$ cat src/rtl/snoop_loader_pkg.sv
// Shared definitions for the snoop loader: command codes, FSM state encoding
// and datapath widths used by the loader and its read sequencer.
// Ports: none (package only).
package snoop_loader_pkg;

   localparam int DATA_W = 8;
   localparam int ADDR_W = 8;
   // One extra bit so that a count byte of zero can stand for 256 bytes
   localparam int CNT_W  = 9;

   localparam logic [DATA_W-1:0] CMD_WRITE = 8'h01;
   localparam logic [DATA_W-1:0] CMD_RUN   = 8'h02;
   localparam logic [DATA_W-1:0] CMD_HALT  = 8'h03;
   localparam logic [DATA_W-1:0] CMD_READ  = 8'h04;

   typedef enum logic [2:0] {
      ST_IDLE,
      ST_W_ADDR,
      ST_W_CNT,
      ST_W_DATA,
      ST_R_ADDR,
      ST_R_WAIT,
      ST_R_OUT
   } state_e;

   // A count byte of 0 means a full 256-byte burst
   function automatic logic [CNT_W-1:0] countFromByte(input logic [DATA_W-1:0] b);
      return (b == '0) ? CNT_W'(256) : {1'b0, b};
   endfunction

endpackage

$ cat src/rtl/snoop_loader_rd.sv
// Read sequencer for the snoop loader. On start_i it waits RD_LATENCY clocks
// for discus to present snoopq, captures it into the output register and
// holds it valid until the consumer accepts it.
// Ports:
//   clk_i, reset_ni    clock, asynchronous active-low reset
//   start_i            pulse: snoopa now holds the read address
//   snoopq_i           discus read data
//   out_ready_i        consumer ready
//   capture_o          high on the cycle snoopq_i is captured
//   done_o             high on the cycle the readback byte is handed off
//   out_data_o/valid_o readback byte and its valid flag
// Only instantiated when SNOOP_LOADER_READBACK_EN is defined.
module snoop_loader_rd
   import snoop_loader_pkg::*;
#(
   parameter int unsigned RD_LATENCY = 2
) (
   input  logic              clk_i,
   input  logic              reset_ni,
   input  logic              start_i,
   input  logic [DATA_W-1:0] snoopq_i,
   input  logic              out_ready_i,
   output logic              capture_o,
   output logic              done_o,
   output logic [DATA_W-1:0] out_data_o,
   output logic              out_valid_o
);

   localparam int WAIT_W = (RD_LATENCY > 1) ? $clog2(RD_LATENCY) : 1;
   // The capture edge itself is the last of the RD_LATENCY clocks, so the
   // counter starts one short. RD_LATENCY must be at least 1.
   localparam logic [WAIT_W-1:0] WAIT_INIT = WAIT_W'(RD_LATENCY - 1);

   logic              waiting_q;
   logic [WAIT_W-1:0] waitCnt_q;
   logic [DATA_W-1:0] outData_q;
   logic              outValid_q;

   assign capture_o   = waiting_q && (waitCnt_q == '0);
   assign done_o      = outValid_q && out_ready_i;
   assign out_data_o  = outData_q;
   assign out_valid_o = outValid_q;

   // Wait counter and output register; the byte stays valid until handed off
   always_ff @(posedge clk_i or negedge reset_ni) begin
      if (!reset_ni) begin
         waiting_q  <= 1'b0;
         waitCnt_q  <= '0;
         outData_q  <= '0;
         outValid_q <= 1'b0;
      end else begin
         if (start_i) begin
            waiting_q <= 1'b1;
            waitCnt_q <= WAIT_INIT;
         end else if (capture_o) begin
            waiting_q  <= 1'b0;
            outData_q  <= snoopq_i;
            outValid_q <= 1'b1;
         end else if (waiting_q) begin
            waitCnt_q <= waitCnt_q - WAIT_W'(1);
         end
         if (done_o) begin
            outValid_q <= 1'b0;
         end
      end
   end

endmodule

$ cat src/rtl/snoop_loader.sv
// Upstream feeder for the discus snoop port. Parses a valid/ready byte stream
// of framed commands (WRITE addr cnt data..., RUN, HALT, READ addr) into
// snoop-port program writes and owns the core's program-mode and reset lines.
// Ports:
//   clk, reset                 clock, asynchronous active-low reset
//   in_data/in_valid/in_ready  command byte stream
//   snoopa/snoopd/snoopp       program address, data and program mode to discus
//   snoopm                     snoop read strobe (readback builds only)
//   snoopq                     discus read data
//   cpu_reset                  active-high reset to discus
//   err                        sticky unknown-command flag
//   out_data/out_valid/out_ready readback stream
// Optional feature: define SNOOP_LOADER_READBACK_EN to enable the READ command;
// otherwise 0x04 is an unknown command and the readback outputs are tied low.
module snoop_loader
   import snoop_loader_pkg::*;
#(
   parameter bit          BOOT_HALTED = 1'b1,
   parameter int unsigned RD_LATENCY  = 2
) (
   input  logic              clk,
   input  logic              reset,
   input  logic [DATA_W-1:0] in_data,
   input  logic              in_valid,
   output logic              in_ready,
   output logic [ADDR_W-1:0] snoopa,
   output logic [DATA_W-1:0] snoopd,
   output logic              snoopp,
   output logic              snoopm,
   input  logic [DATA_W-1:0] snoopq,
   output logic              cpu_reset,
   output logic              err,
   output logic [DATA_W-1:0] out_data,
   output logic              out_valid,
   input  logic              out_ready
);

   state_e            state_q, state_d;
   logic [ADDR_W-1:0] ptr_q, ptr_d;
   logic [CNT_W-1:0]  remain_q, remain_d;
   logic [ADDR_W-1:0] snoopA_q, snoopA_d;
   logic [DATA_W-1:0] snoopD_q, snoopD_d;
   logic              snoopP_q, snoopP_d;
   logic              cpuReset_q, cpuReset_d;
   logic              err_q, err_d;
   logic              accept;

   assign accept    = in_valid && in_ready;
   assign snoopa    = snoopA_q;
   assign snoopd    = snoopD_q;
   assign snoopp    = snoopP_q;
   assign cpu_reset = cpuReset_q;
   assign err       = err_q;

`ifdef SNOOP_LOADER_READBACK_EN
   logic rdStart;
   logic rdCapture;
   logic rdDone;
   logic snoopM_q;

   assign rdStart = accept && (state_q == ST_R_ADDR);
   assign snoopm  = snoopM_q;

   snoop_loader_rd #(
      .RD_LATENCY (RD_LATENCY)
   ) u_rd (
      .clk_i       (clk),
      .reset_ni    (reset),
      .start_i     (rdStart),
      .snoopq_i    (snoopq),
      .out_ready_i (out_ready),
      .capture_o   (rdCapture),
      .done_o      (rdDone),
      .out_data_o  (out_data),
      .out_valid_o (out_valid)
   );

   // Read strobe spans the whole read, from address accept until hand-off
   always_ff @(posedge clk or negedge reset) begin
      if (!reset) begin
         snoopM_q <= 1'b0;
      end else if (rdStart) begin
         snoopM_q <= 1'b1;
      end else if (rdDone) begin
         snoopM_q <= 1'b0;
      end
   end
`else
   logic unusedRd;

   assign unusedRd  = ^{snoopq, out_ready, (RD_LATENCY > 0)};
   assign snoopm    = 1'b0;
   assign out_data  = '0;
   assign out_valid = 1'b0;
`endif

   // State register
   always_ff @(posedge clk or negedge reset) begin
      if (!reset) begin
         state_q <= ST_IDLE;
      end else begin
         state_q <= state_d;
      end
   end

   // Next-state logic: frames advance one accepted byte at a time
   always_comb begin
      state_d = state_q;
      case (state_q)
         ST_IDLE: begin
            if (accept) begin
               case (in_data)
                  CMD_WRITE: state_d = ST_W_ADDR;
`ifdef SNOOP_LOADER_READBACK_EN
                  CMD_READ:  state_d = ST_R_ADDR;
`endif
                  default:   state_d = ST_IDLE;
               endcase
            end
         end
         ST_W_ADDR: if (accept) state_d = ST_W_CNT;
         ST_W_CNT:  if (accept) state_d = ST_W_DATA;
         ST_W_DATA: if (accept && (remain_q == CNT_W'(1))) state_d = ST_IDLE;
`ifdef SNOOP_LOADER_READBACK_EN
         ST_R_ADDR: if (accept) state_d = ST_R_WAIT;
         ST_R_WAIT: if (rdCapture) state_d = ST_R_OUT;
         ST_R_OUT:  if (rdDone) state_d = ST_IDLE;
`endif
         default:   state_d = ST_IDLE;
      endcase
   end

   // Output and datapath next-values; snoopa/snoopd hold between data bytes
   always_comb begin
      in_ready   = 1'b0;
      ptr_d      = ptr_q;
      remain_d   = remain_q;
      snoopA_d   = snoopA_q;
      snoopD_d   = snoopD_q;
      snoopP_d   = snoopP_q;
      cpuReset_d = cpuReset_q;
      err_d      = err_q;
      case (state_q)
         ST_IDLE, ST_W_ADDR, ST_W_CNT, ST_W_DATA, ST_R_ADDR: in_ready = 1'b1;
         default: in_ready = 1'b0;
      endcase
      if (accept) begin
         case (state_q)
            ST_IDLE: begin
               case (in_data)
                  CMD_WRITE, CMD_HALT: begin
                     snoopP_d   = 1'b1;
                     cpuReset_d = 1'b1;
                  end
                  CMD_RUN: begin
                     snoopP_d   = 1'b0;
                     cpuReset_d = 1'b0;
                  end
`ifdef SNOOP_LOADER_READBACK_EN
                  CMD_READ: ;
`endif
                  default: err_d = 1'b1;
               endcase
            end
            ST_W_ADDR: ptr_d = in_data;
            ST_W_CNT:  remain_d = countFromByte(in_data);
            ST_W_DATA: begin
               snoopA_d = ptr_q;
               snoopD_d = in_data;
               ptr_d    = ptr_q + ADDR_W'(1);
               remain_d = remain_q - CNT_W'(1);
            end
            ST_R_ADDR: snoopA_d = in_data;
            default: ;
         endcase
      end
   end

   // Datapath registers; program mode and core reset come up per BOOT_HALTED
   always_ff @(posedge clk or negedge reset) begin
      if (!reset) begin
         ptr_q      <= '0;
         remain_q   <= '0;
         snoopA_q   <= '0;
         snoopD_q   <= '0;
         snoopP_q   <= BOOT_HALTED;
         cpuReset_q <= BOOT_HALTED;
         err_q      <= 1'b0;
      end else begin
         ptr_q      <= ptr_d;
         remain_q   <= remain_d;
         snoopA_q   <= snoopA_d;
         snoopD_q   <= snoopD_d;
         snoopP_q   <= snoopP_d;
         cpuReset_q <= cpuReset_d;
         err_q      <= err_d;
      end
   end

endmodule

$ cat config.mk
export PLATFORM = ihp-sg13g2
export DESIGN_NAME = snoop_loader
export DESIGN_NICKNAME = d
export VERILOG_FILES = /design/src/rtl/snoop_loader_pkg.sv /design/src/rtl/snoop_loader_rd.sv /design/src/rtl/snoop_loader.sv
export SDC_FILE = /design/constraint.sdc
export NUM_CORES = 1
export LEC_CHECK = 0
export BUFFER_PORTS_ARGS = -buffer_cell sg13g2_buf_2
export CORE_MARGIN = 18
export CORE_UTILIZATION = 54
export DETAILED_ROUTE_END_ITERATION = 16
export PLACE_DENSITY = 0.81
export SYNTH_ARGS = -nofsm -noshare
export SYNTH_HDL_FRONTEND = slang
export SYNTH_SLANG_ARGS = --single-unit
$ cat constraint.sdc
create_clock -name clk -period 1.1 [get_ports clk]
set_input_delay 0 -clock clk [delete_from_list [all_inputs] [get_ports clk]]
set_output_delay 0 -clock clk [all_outputs]
set_load 0.01 [all_outputs]
==> flow_summary.ini, run 1 <==
[critical_path]
critPathRequiredTime_ns = 1.18
path_max_fanout = 5
end_kind = flop
cpMaxStageDelayCell = dfrbpq_1
cp_data_arrival_time_ns = 1.06
cp-start-kind = flop
crit_family = simple AND/OR/NAND/NOR gates
slowest_delay_ns = 0.23
path_cells = nand3_1, nor3_1, mux2_1, a221oi_1
cp_num_buf_inv = 0
path_class = flop to flop

[layout]
mostFrequentLayoutCells = 37 x dfrbpq_1, 32 x buf_2, 30 x o21ai_1
final_nets = 296
drive_gt1_frac = 0.170
final_cells = 277
antennaDiodeCount = 0
final_common_cell = dfrbpq_1
area_delta_synth_final_pct = 15.1

[yosys]
ys_types = 31
synth_area_leaders = dfrbpq_1 51%, o21ai_1 7.6%, mux2_1 5.1%, nand2_1 3.0%, a21oi_1 3.0%
synth_area_leader_cell = dfrbpq_1
syn_inst = 214
synth_top_area_frac = 0.507
syn_area_per_cell_um2 = 16.7
synth_compound_area_frac = 0.166
synth-simple-area-share = 0.177
ys_seq_area_frac = 0.507
synth_ff_type = dfrbpq_1
synth_comb_area_leader = simple AND/OR/NAND/NOR gates
synth-seq-cells = 37
synth.mux.area_fraction = 0.0563
synthesis.area_mm2 = 0.00358
yosysWarningCount = 1
synthXorXnorAreaFrac = 0

[drt]
wl_per_cell_um = 23.2
vias = 1691
wl_um = 6430
detail-route-antenna-nets = 0
viasPerCell = 6.10
drc = 0
dr.pass1.iters = 4
dr.first_iter.drc_count = 163

[min_path]
hp-class = primary input to flop

[cts]
cts_tree = done
cts.sinks = 37
clk_pin_slew_worst_paths_ns = 0.04
clock_latency_ns = 0.22
cts_setup_buffers = 0
cts-root-buf = buf_4
htreeDepth = 3
cts_buffers = 9
clock_path_buffers = 2

[power_and_ir_drop]
p_leak_nw = 165
vdd.ir_drop.worst_mv = 8.85
p_per_area_mw_per_mm2 = 856

[grt]
grt_max_degree = 9
gr-usage-all-layers = 0.0692
grt_pass1_wl_um = 10600
antenna_found_initial = 0
grt.overflow.total = 0
grt_pass1_vias = 1744

[sta]
maxSlewHeadroom = 0.906
finalWorstPathRequiredPeriod_ns = 0.987
setup_viol = 0
slew_violations = 0
hold_violations = 0
drv_fanout = 0
rsz0062_at_grt = false
fin_crit_sh = 0.897
finalSetupTns_ns = 0
fmax_mhz = 1010
skew_ns = 0.00439
worst_pin_slew_ns = 0.237

[placed_design]
place_congestion = 0.524
io_buffers = 29
dp_cells = 261
hpwlAfterDp_um = 4880

[die]
start_util = 0.555
die_area_mm2 = 0.0138
core_area_mm2 = 0.00644
n_tap_cell = 0
die_h_um = 117
die_w_um = 117
rows = 21
io_pins = 50

[outcome]
outcome = finished, final reports clean

[job]
maxCapViolations = 0
-- through the flow --
step	worst slack [ns]	utilization	power (W)	hold WS, ns	cell area [um2]
floorplan	0.110	-	0.00269	0.0970	3640
CTS	0.103	0.632	0.00354	0.00127	4070
finish	0.113	0.639	0.00352	0.0125	4120
detailed placement	0.121	0.606	0.00293	0.238	3900
global route	0.0201	0.639	0.00371	0.00127	4120
global placement	0.135	0.606	0.00291	0.227	3900
-- power breakdown --
group | switching, W | total (W) | internal [W]
combinational | 0.000341 | 0.000618 | 0.000276
clock | 0.000297 | 0.000605 | 0.000307
sequential | 0.000135 | 0.00230 | 0.00217
-- area by class of cell --
class                      count  area [um2]
timing repair buffer          65         566
multi-input combinational    137        1430
sequential                    37        1810
fill                         340        2320
clock inverter                 3        16.3
inverter                      15        81.6
tie                           11        79.8
clock buffer                   9         131
-- registers in the layout (all words and copies together) (netlist names) --
| name | count |
|---|---|
| cpu_reset | 1 |
| snoopa | 8 |
| ptr_q | 8 |
| snoopd | 8 |
| remain_q | 9 |
| state_q | 2 |
| err | 1 |
-- worst paths after layout --
check	from	end	slack [ns]	cells after the start
worst max-delay path	ptr_q[4]	ptr_q[7]	0.11	4
worst min-delay path	in_data[2]	snoopd[2]	0.01	2
worst max register to register	ptr_q[4]	ptr_q[7]	0.11	4
worst min register to register	snoopa[1]	snoopa[1]	0.28	2
max in group asynchronous	reset	snoopa[3]	0.69	3
min in group asynchronous	reset	snoopd[2]	0.04	1
-- repair_timing --
item | 4_1_cts | 5_1_grt
endpoints found under the setup margin | 0 | 0
resized for setup | 0 | 0
endpoints found under the hold margin | 1 | 3
hold buffers | 1 | 3
-- cells by family (layout without fill, tap and decap cells) --
family,Yosys count,after routing
AOI/OAI and AO/OA,59,59
other,2,11
buffers and inverters,38,92
DFF,37,37
muxes,11,11
and+or+nand+nor,67,67
-- layer usage --
layer,wire length (um),global-route usage
Metal5,0,0
Metal4,97,0.000346
Metal3,2890,0.107
Metal2,3440,0.178
-- cells in the mapped netlist (all sizes together), types with 6 or more instances --
cell type / instances
o21ai: 30
inv: 15
nor2: 10
mux2: 11
and2: 6
buf: 23
a21oi: 12
nand3: 7
a22oi: 7
nor3: 7
dfrbpq: 37
a221oi: 6
nand4: 9
nand2: 16
Note: power is estimated with default switching activity, not from simulation.
==> inputs of run 2 (changes only) <==
--- a/config.mk
+++ b/config.mk
@@ -6,10 +6,12 @@
 export NUM_CORES = 1
 export LEC_CHECK = 0
 export BUFFER_PORTS_ARGS = -buffer_cell sg13g2_buf_2
+export CORE_ASPECT_RATIO = 1.1
 export CORE_MARGIN = 18
 export CORE_UTILIZATION = 54
 export DETAILED_ROUTE_END_ITERATION = 16
 export PLACE_DENSITY = 0.81
+export RECOVER_POWER = 50
 export SYNTH_ARGS = -nofsm -noshare
 export SYNTH_HDL_FRONTEND = slang
 export SYNTH_SLANG_ARGS = --single-unit
==> run 2 against run 1 <==
  * Maximum frequency shrank 1.2%
  * Combinational power is essentially flat
  * First-iteration DRC count shrank 50%
  * Clock power is essentially flat
  * Clock-buffer cell count is the same
  * Global-route usage grew 0.093 points
  * Clock skew grew 0.00097 ns
  * Wire length grew 0.14%
  * Sequential power is essentially flat
  * Power grew 0.17%
  * Cell area grew 0.13%
  * Critical path type unchanged
  * Critical endpoint unchanged
==> flow_summary.ini, run 2 (synthesized netlist as in run 1, its figures left out) <==
[drt]
drc = 0
dr.pass1.iters = 4
viasPerCell = 6.12
wl_per_cell_um = 23.2
vias = 1701
detail-route-antenna-nets = 0
wl_um = 6440
dr.first_iter.drc_count = 82

[cts]
cts-root-buf = buf_4
clk_pin_slew_worst_paths_ns = 0.04
cts_tree = done
clock_path_buffers = 2
cts.sinks = 37
clock_latency_ns = 0.22
htreeDepth = 3
cts_buffers = 9

[grt]
gr-usage-all-layers = 0.0701
grt_pass1_wl_um = 10500
antenna_found_initial = 0
grt.overflow.total = 0
grt_max_degree = 9
grt_pass1_vias = 1672

[layout]
largest_register_ffs = 9
area_delta_synth_final_pct = 15.3
drive_gt1_frac = 0.101
final_common_cell = buf_1
antennaDiodeCount = 0
final_cells = 278
mostFrequentLayoutCells = 47 x buf_1, 37 x dfrbpq_1, 30 x o21ai_1
fin_util = 0.641
stdcell_area_mm2 = 0.00412
regMostFlops = remain_q
final_nets = 297

[die]
start_util = 0.556
n_tap_cell = 0
rows = 22
die_h_um = 121
die_area_mm2 = 0.0138
io_pins = 50
core_area_mm2 = 0.00643
die_w_um = 114

[critical_path]
path_max_fanout = 5
rr_worst_depth = 4
path_class = flop to flop
r2r_start = ptr_q[4]
r2r_slack_ns = 0.10
reg2reg_to = ptr_q[7]
cp-start-kind = flop
cp_data_arrival_time_ns = 1.09
end_kind = flop
critPathRequiredTime_ns = 1.19

[min_path]
hold_end = state_q[0]
hp-start = in_valid
hp-class = primary input to flop
whs_path_depth = 3

[sta]
hold_violations = 0
drv_fanout = 0
maxSlewHeadroom = 0.913
rsz0062_at_grt = false
finalWorstPathRequiredPeriod_ns = 0.998
fin_crit_sh = 0.907
worst_pin_slew_ns = 0.218
slew_violations = 0
setup_viol = 0
skew_ns = 0.00536
fmax_mhz = 1000
finalSetupTns_ns = 0

[placed_design]
hpwlAfterDp_um = 4960
io_buffers = 29
place_area_mm2 = 0.00392
dp_cells = 260
place_congestion = 0.502

[power_and_ir_drop]
vdd.ir_drop.worst_mv = 6.07
p_per_area_mw_per_mm2 = 856
p_leak_nw = 168
finalPower_w = 0.00353

[outcome]
outcome = finished, final reports clean

[job]
maxCapViolations = 0
run 2: cell types whose count changed in the layout (fill, tap and decap cells not counted):
| cell | previous run | this run |
|---|---|---|
| buf_2 | 32 | 12 |
| buf_1 | 29 | 47 |
| dlygate4sd3_1 | 4 | 6 |
| buf_8 | 0 | 1 |
run 2: area by class of cell:
type | instances | area, um2
fill | 326 | 2300
timing repair buffer | 66 | 572
inverter | 15 | 81.6
clock inverter | 3 | 16.3
tie | 11 | 79.8
multi-input combinational | 137 | 1430
sequential | 37 | 1810
clock buffer | 9 | 131
run 2: timing repair:
item	in CTS	in global routing
hold buffers	4	2
endpoints found under the setup margin	0	4
hold endpoints to repair	4	4
gates resized for setup	0	2
setup buffers	0	0
run 2: through the flow:
stage | setup slack (ns) | hold slack [ns]
global placement | 0.108 | 0.221
floorplan | 0.110 | 0.0970
CTS | 0.0725 | 0.0000838
finish | 0.102 | 0.0199
global route | 0.00822 | 0.0122
detailed placement | 0.0891 | 0.228
run 2: critical path: stages, from the launching register on:
cell and delay (ns):
dfrbpq_1 0.23, nand3_1 0.14, nor3_1 0.19, mux2_1 0.21, a221oi_1 0.11
run 2: routing by layer:
metal | part of all wire | wire length (um) | up-vias | global-route usage
Metal4 | 0.032 | 207 | 2 | 0
Metal3 | 0.40 | 2560 | 45 | 0.0977
Metal1 | - | - | 903 | -
Metal5 | 0.00031 | 2 | - | 0
Metal2 | 0.57 | 3670 | 751 | 0.195
run 2: how the worst max path moves through the flow:
stage	slack [ns]	cells past startpoint	to	start
finish	0.10	4	ptr_q[7]	ptr_q[4]
global route	0.008	5	remain_q[4]	state_q[0]
CTS	0.07	5	remain_q[4]	state_q[0]
detailed placement	0.09	5	remain_q[4]	state_q[0]
global placement	0.11	5	remain_q[4]	state_q[0]
floorplan	0.11	4	ptr_q[7]	ptr_q[0]
run 2: power by group:
part,internal [W],switching (W)
Clock,0.000307,0.000301
Combinational,0.000264,0.000352
Sequential,0.00217,0.000139
Total,0.00274,0.000792
==> inputs of run 3 (changes only) <==
--- a/config.mk
+++ b/config.mk
@@ -5,6 +5,7 @@
 export SDC_FILE = /design/constraint.sdc
 export NUM_CORES = 1
 export LEC_CHECK = 0
+export ABC_AREA = 1
 export BUFFER_PORTS_ARGS = -buffer_cell sg13g2_buf_2
 export CORE_ASPECT_RATIO = 1.1
 export CORE_MARGIN = 18
==> run 3 against run 2 <==
  * Clock power fell by 0.8%
  * Non-clock buffer count fell by 7
  * Critical path depth rose by 2
  * Hold slack got worse by 0.0089 ns
  * Sequential power rose by 23%
  * Worst setup slack got worse by 0.027 ns
  * Critical endpoint is now snoopd[3]
  * First-iteration DRC count rose by 38%
==> flow_summary.ini, run 3 <==
[outcome]
outcome = finished, final reports clean

[die]
n_tap_cell = 0
die_w_um = 113
start_util = 0.549
die_h_um = 120
rows = 22
die_area_mm2 = 0.0135
core_area_mm2 = 0.00635
io_pins = 50

[grt]
grt_max_degree = 9
grt_pass1_wl_um = 10100
metal2_usage = 0.185
top_usage_layer = Metal2
use_metal4 = 0
grt_pass1_vias = 1686
use_metal3 = 0.0983
grt.overflow.total = 0
gr-usage-all-layers = 0.0682
antenna_found_initial = 0

[critical_path]
path_class = flop to flop
cp-start-kind = flop
rr_worst_depth = 6
critPathRequiredTime_ns = 1.18
cpMaxStageDelayCell = dfrbpq_1
cp_data_arrival_time_ns = 1.11
path_cells = nand2_2, inv_4, nand2_1, buf_2, buf_1, o21ai_1
end_kind = flop
path_max_fanout = 7
reg2reg_to = snoopd[3]
slowest_delay_ns = 0.25
r2r_start = state_q[0]
r2r_slack_ns = 0.07

[yosys]
synth-seq-cells = 37
synth-simple-area-share = 0.217
ys_types = 25
synth_ff_type = dfrbpq_1
synth.mux.area_fraction = 0.0104
synth_top_cells_by_count = 46 x nand2_1, 37 x dfrbpq_1, 30 x inv_1
synth_most_common_cell = nand2_1
ys_seq_area_frac = 0.521
synthesis.area_mm2 = 0.00348
syn_inst = 241
synthXorXnorAreaFrac = 0.00417
syn_area_per_cell_um2 = 14.4
synth_comb_area_leader = simple AND/OR/NAND/NOR gates
synth_area_leader_cell = dfrbpq_1
synth_top_area_frac = 0.521
synth_compound_area_frac = 0.139
yosysWarningCount = 1
synth_area_leaders = dfrbpq_1 52%, nand2_1 9.6%, o21ai_1 7.3%, nor2_1 5.8%, inv_1 4.7%

[sta]
maxSlewHeadroom = 0.910
fin_crit_sh = 0.932
fmax_mhz = 975
setup_viol = 0
fin_ws_ns = 0.0746
skew_ns = 0.00339
worst_pin_slew_ns = 0.225
rsz0062_at_grt = false
finalWorstPathRequiredPeriod_ns = 1.03
hold_violations = 0
finalSetupTns_ns = 0
slew_violations = 0
whs_ns = 0.0110
drv_fanout = 0

[cts]
cts-root-buf = buf_4
cts_buffers = 9
clk_pin_slew_worst_paths_ns = 0.04
clock_path_buffers = 2
clock_latency_ns = 0.22
cts.sinks = 37
cts_tree = done
cts_resized = 0
htreeDepth = 3

[layout]
fillerInstances = 340
drive_gt1_frac = 0.0861
area_delta_synth_final_pct = 16.1
fin_util = 0.637
mostFrequentLayoutCells = 46 x nand2_1, 41 x buf_1, 37 x dfrbpq_1
final_common_cell = nand2_1
final_nets = 321
antennaDiodeCount = 0
largest_register_ffs = 9
regMostFlops = remain_q

[drt]
dr.pass1.iters = 4
wl_um = 6290
drc = 0
vias = 1711
dr.first_iter.drc_count = 113
wl_per_cell_um = 20.8
viasPerCell = 5.67
detail-route-antenna-nets = 0

[placed_design]
place_congestion = 0.464
hpwlAfterDp_um = 4920
pre_cts_ws_ns = 0.0637
io_buffers = 29

[min_path]
hold_end = cpu_reset
hp-start = in_data[1]
whs_path_depth = 3
hp-class = primary input to flop

[power_and_ir_drop]
p_per_area_mw_per_mm2 = 1120
vdd.ir_drop.worst_mv = 6.77
finalPower_w = 0.00453
p_leak_nw = 162

[job]
maxCapViolations = 0
==> run 3: kinds of logic (layout without fill, tap and decap cells) <==
family,Yosys count,in the layout
other,2,11
AND/OR/NAND/NOR,96,96
AO/OA/AOI/OAI,51,51
XOR/XNOR,1,1
flip-flops,37,37
multiplexers,2,2
buffers and inverters,52,104
==> run 3: worst max path at each step <==
| stage | startpoint | to | cells past startpoint |
|---|---|---|---|
| after floorplan | state_q[0] | snoopa[5] | 6 |
| after global placement | state_q[0] | snoopa[3] | 6 |
| after detailed placement | state_q[0] | snoopd[3] | 6 |
| final | state_q[0] | snoopd[3] | 6 |
| after global routing | state_q[0] | snoopd[3] | 6 |
| after CTS | state_q[0] | snoopd[3] | 6 |
==> run 3: final cells by class <==
type / count / area (um2) / area share
clock buffers: 9 / 131 / 0.0323
clock inverters: 3 / 16.3 / 0.00404
inverters: 33 / 192 / 0.0476
multi-input cells: 150 / 1290 / 0.320
flip-flops and latches: 37 / 1810 / 0.448
tie cells: 11 / 79.8 / 0.0197
repair buffers: 59 / 519 / 0.128
==> run 3: what timing repair did <==
item / CTS / global route
setup endpoints to repair: 0 / 1
setup buffers: 0 / 2
hold endpoints to repair: 9 / 1
hold buffers: 7 / 1
==> run 3: routing by layer <==
layer   wire length [um]  share of wire
Metal5                 0              0
Metal2              3530           0.56
Metal4               218          0.035
Metal3              2540           0.40
==> run 3: per-stage QoR <==
step	cell area (um2)	instances
4_1_cts	4060	299
5_1_grt	4040	302
6_report	4040	302
3_5_place_dp	3800	280
2_1_floorplan	3550	250
3_3_place_gp	3800	280
==> run 3: report_power, final <==
group          total, W  switching [W]  internal (W)
Sequential      0.00285       0.000246       0.00261
Clock          0.000603       0.000296      0.000307
Combinational   0.00107       0.000649      0.000424
Total           0.00453        0.00119       0.00334
==> run 3: worst max-delay path, delay by kind of cell, from the launching register on <==
family	cells	cell delay, ns
AO/OA/AOI/OAI	1	0.12
AND/OR/NAND/NOR	2	0.19
buffers and inverters	3	0.32
flip-flops	1	0.25
